--- config.mk ---
export PLATFORM = asap7
export DESIGN_NAME = ntt_core_gf64_out_reduce_flat
export DESIGN_NICKNAME = d
export VERILOG_FILES = /design/src/rtl/ntt_core_gf64_out_reduce_if.sv /design/src/rtl/ntt_core_gf64_out_reduce.sv /design/src/flat_wrapper.sv
export SDC_FILE = /design/constraint.sdc
export NUM_CORES = 2
export LEC_CHECK = 0
export BUFFER_PORTS_ARGS = -buffer_cell BUFx4_ASAP7_75t_R
export CAP_MARGIN = 5
export CORE_MARGIN = 1.2
export CORE_UTILIZATION = 35
export CORNER = BC
export CTS_CLUSTER_DIAMETER = 5
export DETAILED_ROUTE_END_ITERATION = 8
export SLEW_MARGIN = 20
export SYNTH_ARGS = -nofsm -noshare
export SYNTH_HDL_FRONTEND = slang
export SYNTH_SLANG_ARGS = --single-unit
--- constraint.sdc ---
# times in ps, capacitances in fF
create_clock -name clk -period 716 [get_ports clk]
set_clock_uncertainty 15 [all_clocks]
set_input_delay 143.2 -clock clk [delete_from_list [all_inputs] [get_ports clk]]
set_output_delay 143.2 -clock clk [all_outputs]
set_load 10 [all_outputs]
--- src/rtl/ntt_core_gf64_out_reduce_if.sv ---
// Stream bus for the GF(p) output reducer, p = 2^64-2^32+1: partially reduced
// input beats, canonical output beats and the sticky protocol error flags.
interface ntt_core_gf64_out_reduce_if #(
   parameter int PSI       = 4,
   parameter int R         = 2,
   parameter int MOD_NTT_W = 64,
   parameter int BPBS_ID_W = 5
);
   logic [PSI*R*(MOD_NTT_W+2)-1:0] in_data;
   logic [PSI*R-1:0]               in_avail;
   logic                           in_sob;
   logic                           in_eob;
   logic                           in_sol;
   logic                           in_eol;
   logic                           in_sos;
   logic                           in_eos;
   logic [BPBS_ID_W-1:0]           in_pbs_id;

   logic [PSI*R*MOD_NTT_W-1:0]     out_data;
   logic [PSI*R-1:0]               out_avail;
   logic                           out_sob;
   logic                           out_eob;
   logic                           out_sol;
   logic                           out_eol;
   logic                           out_sos;
   logic                           out_eos;
   logic [BPBS_ID_W-1:0]           out_pbs_id;
   logic [1:0]                     error;

   modport master (
      output in_data, in_avail, in_sob, in_eob, in_sol, in_eol, in_sos, in_eos, in_pbs_id,
      input  out_data, out_avail, out_sob, out_eob, out_sol, out_eol, out_sos, out_eos,
      input  out_pbs_id, error
   );

   modport slave (
      input  in_data, in_avail, in_sob, in_eob, in_sol, in_eol, in_sos, in_eos, in_pbs_id,
      output out_data, out_avail, out_sob, out_eob, out_sol, out_eol, out_sos, out_eos,
      output out_pbs_id, error
   );
endinterface

--- src/rtl/ntt_core_gf64_out_reduce.sv ---
// Three-stage reducer of signed 66-bit NTT lanes to canonical [0,p), p = 2^64-2^32+1.
// Define NTT_CORE_GF64_OUT_REDUCE_CHECK_EN to build the batch tracker and error flags.
module ntt_core_gf64_out_reduce #(
   parameter int PSI       = 4,
   parameter int R         = 2,
   parameter int MOD_NTT_W = 64,
   parameter int BPBS_ID_W = 5
) (
   input  logic                      clk,
   input  logic                      s_rst,
   ntt_core_gf64_out_reduce_if.slave bus
);
   localparam int LANES = PSI * R;
   localparam int XW    = MOD_NTT_W + 2;
   localparam int MK_W  = 6;

   localparam logic [MOD_NTT_W-1:0] P_MOD   = MOD_NTT_W'(64'hFFFF_FFFF_0000_0001);
   localparam logic [XW-1:0]        P_X     = XW'(P_MOD);
   localparam logic [XW-1:0]        EPS_X   = XW'(64'h0000_0000_FFFF_FFFF);
   localparam logic [XW-1:0]        FOLD_M1 = ~EPS_X + 1'b1;
   localparam logic [XW-1:0]        FOLD_M2 = ~(EPS_X << 1) + 1'b1;

   // Side-band pipeline: markers and id are only meaningful on lane [0][0] beats.
   logic [LANES-1:0]     av1_q, av2_q, av3_q;
   logic [MK_W-1:0]      mk1_d, mk1_q, mk2_q, mk3_q;
   logic [BPBS_ID_W-1:0] id1_d, id1_q, id2_q, id3_q;

   always_comb begin
      mk1_d = '0;
      id1_d = '0;
      if (bus.in_avail[0]) begin
         mk1_d = {bus.in_sob, bus.in_eob, bus.in_sol, bus.in_eol, bus.in_sos, bus.in_eos};
         id1_d = bus.in_pbs_id;
      end
   end

   always_ff @(posedge clk) begin
      if (s_rst) begin
         av1_q <= '0;
         av2_q <= '0;
         av3_q <= '0;
         mk1_q <= '0;
         mk2_q <= '0;
         mk3_q <= '0;
         id1_q <= '0;
         id2_q <= '0;
         id3_q <= '0;
      end else begin
         av1_q <= bus.in_avail;
         av2_q <= av1_q;
         av3_q <= av2_q;
         mk1_q <= mk1_d;
         mk2_q <= mk1_q;
         mk3_q <= mk2_q;
         id1_q <= id1_d;
         id2_q <= id1_q;
         id3_q <= id2_q;
      end
   end

   assign bus.out_avail  = av3_q;
   assign bus.out_pbs_id = id3_q;
   assign {bus.out_sob, bus.out_eob, bus.out_sol, bus.out_eol, bus.out_sos, bus.out_eos} = mk3_q;

   genvar gi;
   generate
      for (gi = 0; gi < LANES; gi++) begin : g_lane
         logic [XW-1:0]        x;
         logic [XW-1:0]        fold;
         logic [XW-1:0]        y_d, y_q;
         logic [MOD_NTT_W-1:0] y_plus_p, y_minus_p;
         logic [MOD_NTT_W-1:0] red_d, red_q;
         logic [MOD_NTT_W-1:0] out_d, out_q;

         assign x = bus.in_data[gi*XW +: XW];

         // The two top bits are a signed multiple of 2^64, and 2^64 == 2^32-1 (mod p).
         always_comb begin
            case (x[XW-1 -: 2])
               2'b01:   fold = EPS_X;
               2'b10:   fold = FOLD_M2;
               2'b11:   fold = FOLD_M1;
               default: fold = '0;
            endcase
         end

         // y lies in [-2*(2^32-1), 2p), so one conditional add or subtract of p suffices.
         assign y_d       = {2'b00, x[MOD_NTT_W-1:0]} + fold;
         assign y_plus_p  = y_q[MOD_NTT_W-1:0] + P_MOD;
         assign y_minus_p = y_q[MOD_NTT_W-1:0] - P_MOD;

         always_comb begin
            if (y_q[XW-1]) begin
               red_d = y_plus_p;
            end else if (y_q >= P_X) begin
               red_d = y_minus_p;
            end else begin
               red_d = y_q[MOD_NTT_W-1:0];
            end
         end

         assign out_d = av2_q[gi] ? red_q : '0;

         always_ff @(posedge clk) begin
            if (s_rst) begin
               y_q   <= '0;
               red_q <= '0;
               out_q <= '0;
            end else begin
               y_q   <= y_d;
               red_q <= red_d;
               out_q <= out_d;
            end
         end

         assign bus.out_data[gi*MOD_NTT_W +: MOD_NTT_W] = out_q;
      end
   endgenerate

`ifdef NTT_CORE_GF64_OUT_REDUCE_CHECK_EN
   localparam logic [0:0] ST_IDLE     = 1'b0;
   localparam logic [0:0] ST_IN_BATCH = 1'b1;

   logic [0:0] state_d, state_q;
   logic [1:0] error_d, error_q;

   // Tracker observes the input side only; it never feeds back into the data path.
   always_comb begin
      state_d = state_q;
      error_d = error_q;
      if (bus.in_avail[0]) begin
         case (state_q)
            ST_IDLE: begin
               if (bus.in_eob && !bus.in_sob) begin
                  error_d[0] = 1'b1;
               end
               if (bus.in_sob && !bus.in_eob) begin
                  state_d = ST_IN_BATCH;
               end
            end
            default: begin
               if (bus.in_sob) begin
                  error_d[0] = 1'b1;
               end
               if (bus.in_eob) begin
                  state_d = ST_IDLE;
               end
            end
         endcase
      end
      if (bus.in_avail != '0 && bus.in_avail != '1) begin
         error_d[1] = 1'b1;
      end
   end

   always_ff @(posedge clk) begin
      if (s_rst) begin
         state_q <= ST_IDLE;
         error_q <= '0;
      end else begin
         state_q <= state_d;
         error_q <= error_d;
      end
   end

   assign bus.error = error_q;
`else
   assign bus.error = 2'b00;
`endif

endmodule

--- src/flat_wrapper.sv ---
// flat-port wrapper written by rule: the top's interface ports become plain ports
module ntt_core_gf64_out_reduce_flat 
#(
   parameter int PSI       = 4,
   parameter int R         = 2,
   parameter int MOD_NTT_W = 64,
   parameter int BPBS_ID_W = 5
)
  (clk, s_rst, bus_in_data, bus_in_avail, bus_in_sob, bus_in_eob, bus_in_sol, bus_in_eol, bus_in_sos, bus_in_eos, bus_in_pbs_id, bus_out_data, bus_out_avail, bus_out_sob, bus_out_eob, bus_out_sol, bus_out_eol, bus_out_sos, bus_out_eos, bus_out_pbs_id, bus_error);
  ntt_core_gf64_out_reduce_if #(.PSI(PSI), .R(R), .MOD_NTT_W(MOD_NTT_W), .BPBS_ID_W(BPBS_ID_W)) bus_i ();
  input  logic clk;
  input  logic s_rst;
  input wire logic [$bits(bus_i.in_data)-1:0] bus_in_data;
  input wire logic [$bits(bus_i.in_avail)-1:0] bus_in_avail;
  input wire logic [$bits(bus_i.in_sob)-1:0] bus_in_sob;
  input wire logic [$bits(bus_i.in_eob)-1:0] bus_in_eob;
  input wire logic [$bits(bus_i.in_sol)-1:0] bus_in_sol;
  input wire logic [$bits(bus_i.in_eol)-1:0] bus_in_eol;
  input wire logic [$bits(bus_i.in_sos)-1:0] bus_in_sos;
  input wire logic [$bits(bus_i.in_eos)-1:0] bus_in_eos;
  input wire logic [$bits(bus_i.in_pbs_id)-1:0] bus_in_pbs_id;
  output wire logic [$bits(bus_i.out_data)-1:0] bus_out_data;
  output wire logic [$bits(bus_i.out_avail)-1:0] bus_out_avail;
  output wire logic [$bits(bus_i.out_sob)-1:0] bus_out_sob;
  output wire logic [$bits(bus_i.out_eob)-1:0] bus_out_eob;
  output wire logic [$bits(bus_i.out_sol)-1:0] bus_out_sol;
  output wire logic [$bits(bus_i.out_eol)-1:0] bus_out_eol;
  output wire logic [$bits(bus_i.out_sos)-1:0] bus_out_sos;
  output wire logic [$bits(bus_i.out_eos)-1:0] bus_out_eos;
  output wire logic [$bits(bus_i.out_pbs_id)-1:0] bus_out_pbs_id;
  output wire logic [$bits(bus_i.error)-1:0] bus_error;
  assign bus_i.in_data = bus_in_data;
  assign bus_i.in_avail = bus_in_avail;
  assign bus_i.in_sob = bus_in_sob;
  assign bus_i.in_eob = bus_in_eob;
  assign bus_i.in_sol = bus_in_sol;
  assign bus_i.in_eol = bus_in_eol;
  assign bus_i.in_sos = bus_in_sos;
  assign bus_i.in_eos = bus_in_eos;
  assign bus_i.in_pbs_id = bus_in_pbs_id;
  assign bus_out_data = bus_i.out_data;
  assign bus_out_avail = bus_i.out_avail;
  assign bus_out_sob = bus_i.out_sob;
  assign bus_out_eob = bus_i.out_eob;
  assign bus_out_sol = bus_i.out_sol;
  assign bus_out_eol = bus_i.out_eol;
  assign bus_out_sos = bus_i.out_sos;
  assign bus_out_eos = bus_i.out_eos;
  assign bus_out_pbs_id = bus_i.out_pbs_id;
  assign bus_error = bus_i.error;
  ntt_core_gf64_out_reduce #(.PSI(PSI), .R(R), .MOD_NTT_W(MOD_NTT_W), .BPBS_ID_W(BPBS_ID_W)) u_core (.clk(clk), .s_rst(s_rst), .bus(bus_i));
endmodule
# After elaboration in Yosys (flattened, before gate mapping)

Cells that the tools add are included.

Register bits after elaboration: 1609
Latch bits: 0
RAM bits: 0
Memory bits (read-only): 0
Output and inout port bits: 533
Memories: 0

Add/sub/neg operators: 24
Multiply operators: 0
Divide/modulo/power cells: 0
Magnitude comparators: 8
Equality and inequality tests: 24
Shift operators: 0
Muxes and demuxes: 24
Bitwise operators: 9
Reduce and logical (&&, ||, !) cells: 9

Operators by type and width:

| kind                                                                                   | number |
|---|---|
| 66-bit case mux with 3 select lines                                                    | 8 |
| 64-bit 2-to-1 mux                                                                      | 16 |
| 64-bit by 66-bit adder with 66-bit output                                              | 8 |
| 66-bit by 64-bit greater-or-equal comparator with 1-bit output (second input constant) | 8 |
| 64-bit adder (second input constant)                                                   | 8 |
| 64-bit subtractor (second input constant)                                              | 8 |
| 2-bit equality test (second input constant)                                            | 16 |
| 2-bit OR reduction                                                                     | 9 |
| 2-bit by 1-bit equality test with 1-bit output (second input constant)                 | 8 |
| 1-bit NOT                                                                              | 9 |

# Depth between registers and ports, before layout

Depth after elaboration: 3
Depth in mapped cells: 17

# Worst setup path before layout

Ideal clock, no wire load.

Kind: input-to-reg
Start point: input bus_in_data[461]
End point: register u_core.g_lane[6].y_q[38]
Library setup time: 15.0 ps
Arrival time: 536.3 ps
Required time: 686.0 ps
Slack: 149.6 ps
Stages on the path: 16
Buffers on the path: 6
Path through: BUFx2 BUFx2 BUFx2 BUFx2 BUFx2 BUFx2 XOR2x2 FAx1 OR4x1 AO32x1 OR3x1 AO21x1 NAND2x1 AO21x1 XNOR2x2 AND2x2

Longest elaborated chain between the ends: 3
Elaborated cells between the ends (all ways): 5

Ends and longest elaborated chain:

| element                                                                                      | RTL line                        | text |
|---|---|---|
| start: declaration                                                                           | flat_wrapper.sv:13              | `input wire logic [$bits(bus_i.in_data)-1:0] bus_in_data;` |
| 2-bit equality test / 2-bit by 1-bit equality test with 1-bit output (equally long branches) | ntt_core_gf64_out_reduce.sv:79  | `case (x[XW-1 -: 2])` |
| 66-bit case mux with 3 select lines *                                                        | ntt_core_gf64_out_reduce.sv:79  |  |
| 64-bit by 66-bit adder with 66-bit output *                                                  | ntt_core_gf64_out_reduce.sv:88  | `assign y_d = {2'b00, x[MOD_NTT_W-1:0]} + fold;` |
| end signal: assignment                                                                       | ntt_core_gf64_out_reduce.sv:110 | `y_q <= y_d;` |
| end: declaration                                                                             | ntt_core_gf64_out_reduce.sv:70  | `logic [XW-1:0] y_d, y_q;` |

Every way passes the cells marked *; elsewhere a longest branch is shown, timed or not.
A chain may end at the register's enable or synchronous reset.

# Final worst setup path

Start point: input bus_in_data[196]
End point: register u_core.g_lane[2].y_q[60]

Longest elaborated chain between the ends: 3
Elaborated cells between the ends (all ways): 5

Ends and longest elaborated chain:

| element                                                                                      | RTL line |
|---|---|
| 2-bit equality test / 2-bit by 1-bit equality test with 1-bit output (equally long branches) | ntt_core_gf64_out_reduce.sv:79 |
| 66-bit case mux with 3 select lines *                                                        | ntt_core_gf64_out_reduce.sv:79 |
| 64-bit by 66-bit adder with 66-bit output *                                                  | ntt_core_gf64_out_reduce.sv:88 |
| end signal: assignment                                                                       | ntt_core_gf64_out_reduce.sv:110 |
| end: declaration                                                                             | ntt_core_gf64_out_reduce.sv:70 |

Marked as above.

==> results_tabular.tex <==
\begin{tabular}{lr}
\hline
Metric & Value \\
\hline
\multicolumn{2}{l}{\textbf{Floorplanning}} \\
\quad Die outline width & 70.5 µm \\
\quad Core outline area & 4610 µm² \\
\quad Die Span Y & 70.5 µm \\
\quad Starting density of the core & about a third \\
\quad Placement Rows & $\sim$250 \\
\quad Ports & about 1.1k \\
\quad Die Footprint & 4960 µm² \\
\multicolumn{2}{l}{\textbf{Finish}} \\
\quad Share of post-route cells with drive strength above 1 & between 30\% and 40\% \\
\quad Multi-input gate area & 1020 µm² \\
\quad Number of inserted diodes & 0 \\
\quad Area overhead of the layout relative to synthesis & 13.1\% \\
\quad Net count of the finished layout & 14.2k \\
\quad Sequential cell area & 469 µm² \\
\quad Final-layout fill cell count & 21.6k \\
\quad Non-filler instance count after layout & between 10k and 15k \\
\multicolumn{2}{l}{\textbf{Synthesis}} \\
\quad Number of distinct library cells after synthesis & 55 \\
\quad Number of warnings issued by yosys & 1 \\
\quad Share of flip-flops with an asynchronous set or reset after synthesis & 0\% \\
\quad Syn Std Cell Area & 1620 µm² \\
\quad Predominant post-synthesis flop cell & DFFHQNx1\_ASAP7\_75t\_R \\
\quad Top-area cell type share of the netlist area & 28.9\% \\
\quad Dominant cell by count in the synthesized netlist & DFFHQNx1\_ASAP7\_75t\_R \\
\quad Cells after Synth & 13.3k \\
\quad Share of the yosys chip area belonging to registers & 28.9\% \\
\quad Yosys top cell by area & DFFHQNx1\_ASAP7\_75t\_R \\
\quad Cells taking the most area after synthesis & DFFHQNx1\_ASAP7\_75t\_R, XNOR2x2\_ASAP7\_75t\_R, AND2x2\_ASAP7\_75t\_R \\
\quad Cell types with the highest counts after synthesis & DFFHQNx1\_ASAP7\_75t\_R, INVx1\_ASAP7\_75t\_R, AND2x2\_ASAP7\_75t\_R \\
\quad Synthesis-stage register bit count & 1609 \\
\quad Post-Syn Area per Cell & 0.122 µm² \\
\multicolumn{2}{l}{\textbf{Placement}} \\
\quad Global placer's final weighted congestion & 0.611 \\
\quad Placed cells & 14.1k \\
\quad Half-perimeter wire length of the detailed placement result & 36100 µm \\
\quad Buffers on Ports & 1079 \\
\multicolumn{2}{l}{\textbf{STA}} \\
\quad Worst-Margin Slew & 289 ps \\
\quad Slew HR & 9.54\% \\
\quad Max Clk Rate & 2.10 GHz \\
\quad Total Negative Setup Slacks & 0 ps \\
\quad Post-route clock period utilization & between 60\% and 70\% \\
\quad Count of endpoints failing hold in the final timing report & 0 \\
\quad Post-layout minimum cycle time & between 400 and 500 ps \\
\quad Count of endpoints failing setup in the final report & 0 \\
\quad Slew Viols, Final & 0 \\
\quad Worst hold margin & between 3 and 4 ps \\
\quad Unrepaired setup endpoints after global routing & no \\
\multicolumn{2}{l}{\textbf{Power}} \\
\quad Max VDD drop & 5.34 mV \\
\quad Share of total power in the clock network & a little over half \\
\quad Total power & 13.3 mW \\
\quad Comb pwr share & approximately 16\% \\
\quad Power density cells & just over 7000 nW/µm² \\
\quad Part of the power in registers & 30.1\% \\
\quad Switching fraction of total power & 26.3\% \\
\quad Sw Pwr & roughly 3.5 mW \\
\quad Static power due to leakage & 1280 nW \\
\quad Internal power component & 9.78 mW \\
\multicolumn{2}{l}{\textbf{Global route}} \\
\quad Pin count of the biggest net entering global routing & approximately 110 \\
\quad Congestion Overflow GR & 0 \\
\quad First-pass GRT wire length & 64700 µm \\
\quad Global-route usage over all layers & about a tenth \\
\quad Number of global-route vias before repair & 103k \\
\multicolumn{2}{l}{\textbf{CTS}} \\
\quad CTS Hold Bufs & 0 \\
\quad Cell at the root of the clock tree & BUFx16f\_ASAP7\_75t\_R \\
\quad Maximum buffer depth of the clock tree & 4 \\
\quad Clock Sink Count & about 1.6k \\
\quad Post-CTS setup buffers & 0 \\
\quad Clk Latency, worst-skew pair & 110 ps \\
\quad CTS tree & built \\
\quad Count of instances resized after the clock tree is built & 0 \\
\quad CTS buffer count & 230 \\
\quad Clock Pin Slew Worst Setup and Hold Paths & approximately 12 ps \\
\quad CTS H-tree depth & 4 \\
\multicolumn{2}{l}{\textbf{Min path}} \\
\quad Min-delay src & u\_core.g\_lane[6].red\_q[54]\$\_SDFF\_PP0\_ \\
\quad Tightest Hold Check Type & flip-flop to flip-flop \\
\multicolumn{2}{l}{\textbf{Worst setup path}} \\
\quad Reg2Reg Capture Point & u\_core.g\_lane[3].red\_q[9]\$\_SDFF\_PP0\_ \\
\quad FF-to-FF setup slack & 281 ps \\
\quad RR Startpoint & u\_core.g\_lane[3].y\_q[65]\$\_SDFF\_PP0\_ \\
\quad Nature of the critical path startpoint & primary input \\
\quad FF-to-FF path depth & 9 \\
\quad Data arrival, critical path & 540 ps \\
\quad CP Capture Point & u\_core.g\_lane[2].y\_q[60]\$\_SDFF\_PP0\_ \\
\quad Class of the most critical setup path & primary input to flip-flop \\
\quad Beginning of the critical path & bus\_in\_data[196] \\
\quad CP required & approximately 800 ps \\
\quad Critical Path Fanout Max & 48 \\
\quad Element type at the critical path end & flip-flop \\
\multicolumn{2}{l}{\textbf{Drt}} \\
\quad Number of remaining DRC errors & 0 \\
\quad Vias after detailed routing & 119k \\
\quad Number of detailed-routing iterations run before antenna repair & 8 \\
\quad Number of nets with antenna violations after routing & 0 \\
\quad Total Wirelength & roughly 45000 µm \\
\quad Wire length per cell & 3.12 µm \\
\quad Detail-routed via count per cell & 8.17 \\
\quad Number of violations reported at the end of detailed-routing iteration 0 & 3067 \\
\multicolumn{2}{l}{\textbf{Outcome}} \\
\quad Outcome & finished, final reports clean \\
\multicolumn{2}{l}{\textbf{Flow run}} \\
\quad Max\_cap viols & 0 \\
\hline
\end{tabular}
==> worst min-delay path by stage <==
stage	endpoint	slack, ps	cells after the start
2_1_floorplan	u_core.g_lane[0].out_q[0]$_SDFF_PP0_	18	1
3_3_place_gp	u_core.g_lane[0].out_q[61]$_SDFF_PP0_	18	1
3_5_place_dp	u_core.g_lane[3].out_q[35]$_SDFF_PP0_	18	1
4_1_cts	u_core.g_lane[6].out_q[54]$_SDFF_PP0_	3	1
5_1_grt	u_core.g_lane[6].out_q[46]$_SDFF_PP0_	2	1
6_report	u_core.g_lane[6].out_q[54]$_SDFF_PP0_	3	1
==> metrics by stage <==
stage | utilization (%) | instance area (µm²) | setup slack (ps)
after global routing | 39.8 | 1830 | 253
after floorplan | - | 1620 | 150
after CTS | 39.8 | 1830 | 289
after detailed placement | 36.6 | 1680 | 179
final | 39.8 | 1830 | 240
after global placement | 36.6 | 1680 | 180
==> sequential cells by signal, summed over array words and instances (netlist names) <==
signal / count
u_core.g_lane.y_q: 528
u_core.g_lane.out_q: 512
u_core.g_lane.red_q: 512
u_core.av1_q: 8
u_core.av2_q: 8
u_core.bus.out_avail: 8
u_core.mk1_q: 6
u_core.mk2_q: 6
u_core.mk3_q: 6
u_core.bus.out_pbs_id: 5
u_core.id1_q: 5
u_core.id2_q: 5
==> cell type report <==
class,count,share of cell area (%)
Inverter,1288,3.08
Tie cell,2,0.00477
Tap cell,755,1.20
Timing Repair Buffer,1154,6.45
Clock inverter,155,2.13
Clock buffer,276,5.99
Multi-Input combinational cell,9318,55.6
Sequential cell,1609,25.6
==> metal layers <==
metal | up-vias | GRT usage, % | wire length (µm)
M1 | 46234 | - | -
M2 | 63812 | 24.2 | 17300
M3 | 7716 | 19.1 | 19900
M4 | 1186 | 4.13 | 5420
M5 | 24 | 3.86 | 2790
M6 | 8 | 0.123 | 59
M7 | - | 0 | 0
==> power groups by stage <==
stage          Clock [mW]  Sequential (mW)  Combinational [mW]
2_1_floorplan           0             3.96                1.96
3_3_place_gp            0             4.09                2.13
3_5_place_dp            0             4.09                2.13
4_1_cts              7.21             3.99                2.13
5_1_grt              7.36             4.01                2.22
6_report             7.14             4.00                2.15
==> kinds of logic after synthesis <==
family          after synthesis  share of synthesized area, %
compound gates             2490                          17.8
fa+ha+maj                     8                         0.101
flops                      1609                          28.9
xor+xnor                   1345                          13.3
buf+inv                    2337                          8.23
simple gates               5475                          31.6
other cells                   1                       0.00270
==> worst max-delay path, cell delays in order <==
cell                 delay, ps
BUFx4_ASAP7_75t_R           26
INVx1_ASAP7_75t_R          101
OA211x2_ASAP7_75t_R         52
AO32x1_ASAP7_75t_R          25
OA211x2_ASAP7_75t_R         31
OA211x2_ASAP7_75t_R         29
OA211x2_ASAP7_75t_R         32
OA211x2_ASAP7_75t_R         26
OR3x1_ASAP7_75t_R           22
AOI21x1_ASAP7_75t_R          9
==> cells in the final DEF, fill, tap and decap left out, types with 22 or more instances in the layout <==
master,instances
AO221x1_ASAP7_75t_R,35
AO31x2_ASAP7_75t_R,22
AO211x2_ASAP7_75t_R,94
INVx8_ASAP7_75t_R,24
AND5x1_ASAP7_75t_R,158
AO22x1_ASAP7_75t_R,87
OAI21x1_ASAP7_75t_R,191
AOI211x1_ASAP7_75t_R,43
NAND2x1_ASAP7_75t_R,456
OR2x2_ASAP7_75t_R,235
INVx1_ASAP7_75t_R,1285
OR3x1_ASAP7_75t_R,490
BUFx3_ASAP7_75t_R,54
BUFx4_ASAP7_75t_R,1078
XNOR2x2_ASAP7_75t_R,1088
AND4x1_ASAP7_75t_R,329
NAND3x1_ASAP7_75t_R,65
AO32x1_ASAP7_75t_R,295
AOI21x1_ASAP7_75t_R,211
AO21x1_ASAP7_75t_R,647
AOI22x1_ASAP7_75t_R,34
BUFx24_ASAP7_75t_R,229
OA22x2_ASAP7_75t_R,32
AND3x1_ASAP7_75t_R,639
AND2x2_ASAP7_75t_R,1244
OA21x2_ASAP7_75t_R,531
OA211x2_ASAP7_75t_R,187
XOR2x2_ASAP7_75t_R,254
OR4x1_ASAP7_75t_R,587
DFFHQNx1_ASAP7_75t_R,1609
NOR3x1_ASAP7_75t_R,61
NOR2x1_ASAP7_75t_R,1012
OR5x1_ASAP7_75t_R,179
(Power assumes the default switching activity.)
